==> src/rtl/mem_arbiter.sv <==
// Shared-memory arbiter between the instruction fetch port and the data port.
// Define MEM_ARB_FAIR_EN to make fetch and data alternate when they collide.
module mem_arbiter #(
    parameter int AW = 32,
    parameter int DW = 32
) (
    input  logic          clk,
    input  logic          rst,
    input  logic          if_req,
    input  logic [AW-1:0] if_addr,
    output logic [DW-1:0] if_rdata,
    output logic          if_stall,
    input  logic          d_read,
    input  logic          d_write,
    input  logic [AW-1:0] d_addr,
    input  logic [DW-1:0] d_wdata,
    output logic [DW-1:0] d_rdata,
    output logic          d_stall,
    output logic          mem_req,
    output logic          mem_we,
    output logic [AW-1:0] mem_addr,
    output logic [DW-1:0] mem_wdata,
    input  logic [DW-1:0] mem_rdata,
    input  logic          mem_ack
);

    typedef enum logic [1:0] {
        IDLE    = 2'd0,
        IF_BUSY = 2'd1,
        D_BUSY  = 2'd2
    } state_t;

    state_t state;
    state_t state_nxt;

    logic d_req;
    logic d_wins;
    logic grant_d;
    logic grant_if;
    logic if_done;
    logic d_done;

    assign d_req = d_read | d_write;

`ifdef MEM_ARB_FAIR_EN
    logic fair_flag;

    // Last grant went to data: let a colliding fetch go first this time.
    assign d_wins = d_req & ~(if_req & fair_flag);

    always_ff @(posedge clk) begin
        if (rst) begin
            fair_flag <= 1'b0;
        end else if (grant_d) begin
            fair_flag <= 1'b1;
        end else if (grant_if) begin
            fair_flag <= 1'b0;
        end
    end
`else
    assign d_wins = d_req;
`endif

    always_comb begin
        state_nxt = state;
        grant_d   = 1'b0;
        grant_if  = 1'b0;
        unique case (state)
            IDLE: begin
                if (d_wins) begin
                    state_nxt = D_BUSY;
                    grant_d   = 1'b1;
                end else if (if_req) begin
                    state_nxt = IF_BUSY;
                    grant_if  = 1'b1;
                end
            end
            IF_BUSY, D_BUSY: begin
                if (mem_ack) begin
                    state_nxt = IDLE;
                end
            end
            default: state_nxt = IDLE;
        endcase
    end

    always_ff @(posedge clk) begin
        if (rst) begin
            state     <= IDLE;
            mem_we    <= 1'b0;
            mem_addr  <= '0;
            mem_wdata <= '0;
        end else begin
            state <= state_nxt;
            if (grant_d) begin
                mem_we    <= d_write;
                mem_addr  <= d_addr;
                mem_wdata <= d_wdata;
            end else if (grant_if) begin
                mem_we    <= 1'b0;
                mem_addr  <= if_addr;
                mem_wdata <= '0;
            end
        end
    end

    // Completion is seen as idle while reset is held, so stalls track requests.
    assign if_done = (state == IF_BUSY) & mem_ack & ~rst;
    assign d_done  = (state == D_BUSY) & mem_ack & ~rst;

    assign mem_req  = (state != IDLE);
    assign if_stall = if_req & ~if_done;
    assign d_stall  = (d_req & ~d_done) | if_stall;
    assign if_rdata = mem_rdata;
    assign d_rdata  = mem_rdata;

endmodule

==> config.mk <==
export PLATFORM = ihp-sg13g2
export DESIGN_NAME = mem_arbiter
export DESIGN_NICKNAME = d
export VERILOG_FILES = /design/src/rtl/mem_arbiter.sv
export SDC_FILE = /design/constraint.sdc
export NUM_CORES = 1
export LEC_CHECK = 0
export BUFFER_PORTS_ARGS = -buffer_cell sg13g2_buf_2
export CORE_ASPECT_RATIO = 0.9
export CORE_MARGIN = 25
export CORE_UTILIZATION = 35
export CTS_CLUSTER_SIZE = 6
export DETAILED_ROUTE_END_ITERATION = 12
export GPL_ROUTABILITY_DRIVEN = 0
export GPL_TIMING_DRIVEN = 1
export PLACE_DENSITY = 0.68
export SYNTH_ARGS = -nofsm -noshare
export SYNTH_HDL_FRONTEND = slang
export SYNTH_SLANG_ARGS = --single-unit
==> constraint.sdc <==
create_clock -name clk -period 1.3 [get_ports clk]
set_input_delay 0.26 -clock clk [delete_from_list [all_inputs] [get_ports clk]]
set_output_delay 0.26 -clock clk [all_outputs]
set_load 0.02 [all_outputs]
; ---- Word level (Yosys, flattened, before mapping)
; Cells that the tools add are included.
[totals]
register_bits = 67
output_inout_bits = 132
wordCells = 39
[op_classes]
n_bitwise = 11
n_eq_ne = 4
muxes = 15
reduce_logical = 5
[op_table]
columns = cell, count
row1 = 2-to-1 mux 32 bit, 4
row2 = 2-to-1 mux 1 bit, 7
row3 = AND 1 bit, 6
row4 = 2-to-1 mux 2 bit, 3
row5 = case mux 2 bit (2 select lines), 1
row6 = nonzero test 2 bit, 2
row7 = "!= test 3 bit, second input constant", 1
row8 = NOT 1 bit, 3
row9 = "== test 2 x 1 -> 1 bit, second input constant", 1
row10 = "== test 2 bit, second input constant", 1
row11 = zero test 2 bit, 1
row12 = "!= test 2 bit, second input constant", 1
row13 = OR 1 bit, 2
row14 = AND reduction 2 bit, 1
row15 = OR reduction 2 bit, 1

; ---- Longest topological paths before layout
; Gate-level depths: netlist of the first run.
[logic_depth]
depth_word = 6
depth_mapped = 7
mapped_depth_nobuf = 5

; ---- Worst setup path before layout of the first run
; Ideal clock, no wire load.
[synth_path]
path_type = input -> register
start = input d_write
end = register mem_wdata[10]
arrival_time_ps = 900
required_ps = 1178
slack_ps = 278
cell_stages = 7
path_cell_list = or2_1 > buf_2 > o21ai_1 > buf_8 > buf_8 > a22oi_1 > nor2_1
[synth_via]
elab_chain_len = 4
elab_cells_between_ends = 7
classes_between = 5 x mux / 1 x bitwise / 1 x reduce/logical
[synth_rtl]
columns = element, line_no
row1 = from (decl), 14  ; input logic d_write,
row2 = OR 1 bit (*), 43  ; assign d_req = d_read | d_write;
row3 = 2-to-1 mux 1 bit, 70  ; if (d_wins) begin
row4 = 2-to-1 mux 1 bit, 68  ; unique case (state)
row5 = 2-to-1 mux 32 bit or nonzero test 2 bit (tied branches), -
row6 = to (signal assigned), 98  ; mem_wdata <= d_wdata;
row7 = to (decl), 22  ; output logic [DW-1:0] mem_wdata,
; Every way passes the cells marked *; elsewhere a longest branch is shown, timed or not.
; A chain may end at the register's enable or synchronous reset.

; ---- Final worst setup path of the first run
[layout_path]
start = register state[1]
end = output d_stall
[layout_via]
elab_chain_len = 6
elab_cells_between_ends = 11
classes_between = 2 x eq/ne / 9 x bitwise
[layout_rtl]
columns = element, line_no
row1 = from (decl), 33  ; state_t state;
row2 = from (signal assigned), 94  ; state <= state_nxt;
row3 = == test 2 bit or == test 2 x 1 -> 1 bit (tied branches), "109, 108"
row4 = AND 1 bit (on tied branches) (2 in series), "109, 108"
row5 = NOT 1 bit (on tied branches), "113, 112"
row6 = AND 1 bit (on tied branches), "113, 112"
row7 = OR 1 bit (*), 113  ; assign d_stall = (d_req & ~d_done) | if_stall;
row8 = to (decl), 18  ; output logic d_stall,
; Marked as above.

==> qor.yml, run 1 <==
r2r_slack_ns: 0.21
start_util_pct: 36.0
period_share_pct: 93.3
yosysUniqueCellTypes: 21
synthTopCellsByCount: "nor2_1, buf_1, dfrbpq_1, a22oi_1"
numCtsBuffers: 17
drv_cap: 0
wl_metal3_mm: 7.44
crit_slowest_cell: "dfrbpq_1"
diodes: 0
routed_wl_mm: 16.7
ioPinCount: 266
area_delta_synth_final_pct: 38.4
drive_above_1_share_pct: 40.0
die-area_mm2: 0.0342
endpoint_kind: "output port"
hpwl_mm: 14.2
first_pass_iters: 4
synth_area_leaders: "dfrbpq_1, nor2_1, buf_1"
antenna_found_initial: 0
post-place-ws_ns: -0.0324
rsz0062_at_grt: "no"
first_global_vias: 3261
synth.most_common_cell: "nor2_1"
insertion_delay_ns: 0.29
required_ns: 1.04
numPortBuffers: 169
path_clk_slew_ns: 0.03
hold_path.class: "input pin to flip-flop"
status: "finished, violations left"
setup_violations: 0
switchingPower_mw: 1.29
yosys.area.top_type: "dfrbpq_1"
rows: 33
synth_xor_area_share_pct: 0
yosysWarningCount: 1
slew_headroom_pct: 90.9
fin_crit_ns: 1.21
synth.cell_area_mm2: 0.00636
swShare_pct: 19.7
worst_path_largest_cell_delay_ns: 0.22
hold_start: "d_wdata[8]"
htreeDepth: 4
setup_ws_ns: 0.0874
synth_seq_cells: 67
vias: 2918
die_y_um: 178
grt_max_degree: 17
rr_endpoint: "mem_wdata[31]"
worstMarginPinSlew_ns: 0.229
wl_metal2_mm: 8.98
power.density_mw_per_mm2: 741
postPlaceCellArea_mm2: 0.00799
stdcell_area_mm2: 0.00881
synth_ff_type: "dfrbpq_1"
ff2ff_path_depth: 7
postSynthCellCount: 371
tns_ns: 0
critPathLaunchType: "flip-flop"
wire_per_inst_um: 28.5
vias_per_cell: 4.97
final_nets: 710
cts_tree: "done"
tap_cells: 0
synth_compound_area_share_pct: 7.51
drv_fanout: 1
yosysSeqAreaShare_pct: 51.6
combPwrFrac_pct: 12.7
holdPathEnd: "mem_wdata[8]"
path_buf_inv: 1
grt_use_total_pct: 6.59
muxShareOfSynthArea_pct: 8.27
ant_nets: 0
leakage_nw: 612
synth-simple-area-share_pct: 20.4
p_int_mw: 5.24
synth_top_area_share_pct: 51.6
r2r_start: "state[0]"
hold_buffers: 0
finalMaxSlewViolations: 0
avgSynthCellArea_um2: 17.1
worst_ep_arrival_time_ns: 0.95
cts_setup_buffers: 0
wl_metal4_um: 284
post_cts_resize_count: 0
drtIter0Drc: 140
crit_family: "simple AND/OR/NAND/NOR gates"
crit_type: "flip-flop to output port"
cts_root_buf: "buf_8"
skew_ns: 0.00927
ir_worst_vdd_uv: 10500
violations: "max-fanout violations"
synth_comb_area_leader: "simple AND/OR/NAND/NOR gates"
route.detailed.drc: 0
clockBufferDepth: 2
worst-path-stages: 5
final_util_pct: 49.9
cp_max_fo: 4
core_area_mm2: 0.0177
gr-total-overflow: 0
die_x_um: 192
cts.sinks: 67
p_clk_share_pct: 40.3
min_path_cells: 3
grt_pass1_wl_mm: 24.2
fmax_mhz: 825
seqPwrFrac_pct: 47.0
path_cells: "nand2_1, nor3_1, nor2_1, or2_1, buf_2"
hold_viol: 0
[state kept, by name, indices dropped and copies added, names as in the netlist]
register and count:
mem_addr 32, mem_wdata 32, mem_we 1, state 2
[worst reg2reg max path, delay by kind of cell (launching register included)]
family | cells | stage delay, ns
AO/OA/AOI/OAI | 2 | 0.21
flip-flops | 1 | 0.24
AND/OR/NAND/NOR | 2 | 0.13
buffers and inverters | 3 | 0.39
[cell usage in the layout (no fill, tap or decap)]
cell and n:
nor2_2 3, a21oi_2 1, buf_2 179, nor3_2 29, buf_4 2, or2_1 2
a21oi_1 3, nor3_1 2, inv_1 14, tiehi 67, a22oi_1 36, nand4_1 2
buf_16 16, nand2_1 3, buf_1 25, buf_8 4, o21ai_1 5, mux2_1 29
and2_1 2, nand2b_1 1, inv_2 1, nor2_1 94, dfrbpq_1 67
[layout make-up]
| cell class | count | area [um2] |
|---|---|---|
| Clock buffer | 17 | 749 |
| Clock inverter | 13 | 70.8 |
| Fill cell | 1042 | 8860 |
| Inverter | 2 | 12.7 |
| Multi-Input combinational cell | 212 | 2300 |
| Sequential cell | 67 | 3280 |
| Tie cell | 67 | 486 |
| Timing Repair Buffer | 209 | 1910 |
[power by group through the flow]
stage / combinational [mW] / clock [mW] / sequential (mW)
after floorplan: 0.487 / 0 / 3.18
after detailed placement: 0.835 / 0 / 3.09
after global routing: 0.910 / 2.78 / 3.08
final: 0.828 / 2.63 / 3.07
after CTS: 0.837 / 2.68 / 3.07
after global placement: 0.821 / 0 / 3.08
[cells by family after synthesis]
family	Yosys count
AOI/OAI and AO/OA	45
DFF	67
buffers and inverters	91
and+or+nand+nor	138
other	1
muxes	29
[metrics by stage]
stage	hold WS (ns)	cells	power (mW)
floorplan	0.302	437	3.66
global placement	0.300	556	3.90
detailed placement	0.307	557	3.93
CTS	0.129	587	6.58
global route	0.104	587	6.77
finish	0.146	587	6.53
[routing by layer]
layer | global-route usage (%) | up-vias | share of wire, %
Metal1 | - | 1595 | -
Metal2 | 15.9 | 1283 | 54
Metal3 | 10.7 | 40 | 45
Metal4 | 0.369 | 0 | 1.7
Metal5 | 0 | - | 0
[worst max path at each step]
stage | startpoint | endpoint | slack (ns)
2_1_floorplan | d_write | mem_wdata[10] | 0.28
6_report | state[1] | d_stall | 0.09
5_1_grt | state[1] | d_stall | 0.02
4_1_cts | state[1] | d_stall | 0.07
3_5_place_dp | d_write | mem_wdata[31] | -0.03
3_3_place_gp | d_write | mem_addr[16] | 0.05
Power figures use the tool's default switching activity.
==> run 2: changes to the inputs <==
==> constraint.sdc (replaced) <==
create_clock -name clk -period 1.3 [get_ports clk]
set_input_delay 0.26 -clock clk [delete_from_list [all_inputs] [get_ports clk]]
set_output_delay 0.26 -clock clk [all_outputs]
set_load 0.01 [all_outputs]
==> run 2 against run 1 <==
Against the previous run: the flow still finishes with violations (max-fanout violations); clock power about the same; clock skew is 0.0014 ns higher; sequential power hardly changed.
==> qor.yml, run 2 (synthesized netlist as in run 1, its figures left out) <==
status: "finished, violations left"
violations: "max-fanout violations"
path_cells: "nand2_1, nor3_1, nor2_1, or2_1, buf_2"
finalMaxSlewViolations: 0
top_regs: "mem_addr (32), mem_wdata (32), state (2)"
min_path_cells: 3
hold_viol: 0
insertion_delay_ns: 0.30
post_cts_resize_count: 0
area_delta_synth_final_pct: 38.5
drv_cap: 0
ff2ff_path_depth: 7
vias_per_cell: 4.96
vias: 2911
wl_metal3_mm: 7.53
fin_crit_ns: 1.19
die_x_um: 192
drtIter0Drc: 122
rows: 33
setup_violations: 0
antenna_found_initial: 0
grt_use_total_pct: 6.41
path_clk_slew_ns: 0.03
final_nets: 710
multi_input_area_mm2: 0.00230
first_global_vias: 3265
tns_ns: 0
register_area_mm2: 0.00328
routed_wl_mm: 16.4
crit_type: "flip-flop to output port"
die_y_um: 178
p_total_mw: 6.45
skew_ns: 0.0106
hold_path.class: "input pin to flip-flop"
hpwl_mm: 13.8
worst-path-stages: 5
cts_root_buf: "buf_8"
period_share_pct: 91.7
drv_fanout: 1
fillerInstances: 1036
ir_worst_vdd_uv: 6340
cp_max_fo: 4
grt_pass1_wl_mm: 23.7
mostFrequentLayoutCells: "buf_2, nor2_1, dfrbpq_1, tiehi, a22oi_1"
grt_max_degree: 17
path_buf_inv: 1
crit_slowest_cell: "dfrbpq_1"
crit_family: "simple AND/OR/NAND/NOR gates"
wl_metal4_um: 247
power.density_mw_per_mm2: 732
required_ns: 1.04
cts_tree: "done"
numPortBuffers: 169
hold_buffers: 0
worst_path_largest_cell_delay_ns: 0.21
ant_nets: 0
final_common_cell: "buf_2"
final_util_pct: 49.9
critPathLaunchType: "flip-flop"
start_util_pct: 36.0
route.detailed.drc: 0
wire_per_inst_um: 28.0
cts_setup_buffers: 0
rsz0062_at_grt: "no"
diodes: 0
gr-total-overflow: 0
cts.sinks: 67
htreeDepth: 4
first_pass_iters: 4
numCtsBuffers: 17
endpoint_kind: "output port"
core_area_mm2: 0.0177
slew_headroom_pct: 89.8
tap_cells: 0
ioPinCount: 266
worst_ep_arrival_time_ns: 0.93
drive_above_1_share_pct: 40.5
worstMarginPinSlew_ns: 0.257
die-area_mm2: 0.0342
wl_metal2_mm: 8.63
clockBufferDepth: 2
leakage_nw: 612
fmax_mhz: 839
-- run 2: path summary, 6_finish.rpt --
check	start	to	slack (ns)
min reg2reg	mem_we	mem_we	0.31
max reg2reg	state[0]	mem_wdata[18]	0.13
max	state[1]	d_stall	0.11
min	d_wdata[23]	mem_wdata[23]	0.15
-- run 2: worst reg2reg max path, stage by stage (launching register included) --
cell and delay, ns:
dfrbpq_1 0.22, nor2_2 0.15, inv_2 0.07, nor2_2 0.17, buf_8 0.14, buf_2 0.13, a22oi_1 0.08, nor2_1 0.08
-- run 2: cell type report --
class	instances	share of cell area [%]
clock inverters	13	0.803
repair buffers	209	21.7
multi-input cells	212	26.1
tie cells	67	5.52
clock buffers	17	8.50
inverters	2	0.144
flip-flops and latches	67	37.2
-- run 2: per-layer routing --
metal | part of all wire (%) | up-vias | GRT usage, %
Metal5 | 0 | - | 0
Metal2 | 53 | 1270 | 15.1
Metal3 | 46 | 45 | 10.7
Metal4 | 1.5 | 0 | 0.263
Metal1 | - | 1596 | -
-- run 2: where the power goes --
| part | internal (mW) | switching [mW] |
|---|---|---|
| logic | 0.363 | 0.397 |
| clock network | 1.87 | 0.760 |
| registers | 3.01 | 0.0572 |
-- run 2: per-stage QoR --
stage | worst slack, ns | hold WS [ns] | std cells | area [um2]
finish | 0.109 | 0.146 | 587 | 8810
CTS | 0.0927 | 0.131 | 587 | 8810
floorplan | 0.278 | 0.302 | 437 | 6840
detailed placement | -0.0114 | 0.300 | 557 | 7990
global placement | 0.0871 | 0.296 | 555 | 7980
global route | 0.0320 | 0.0945 | 587 | 8810
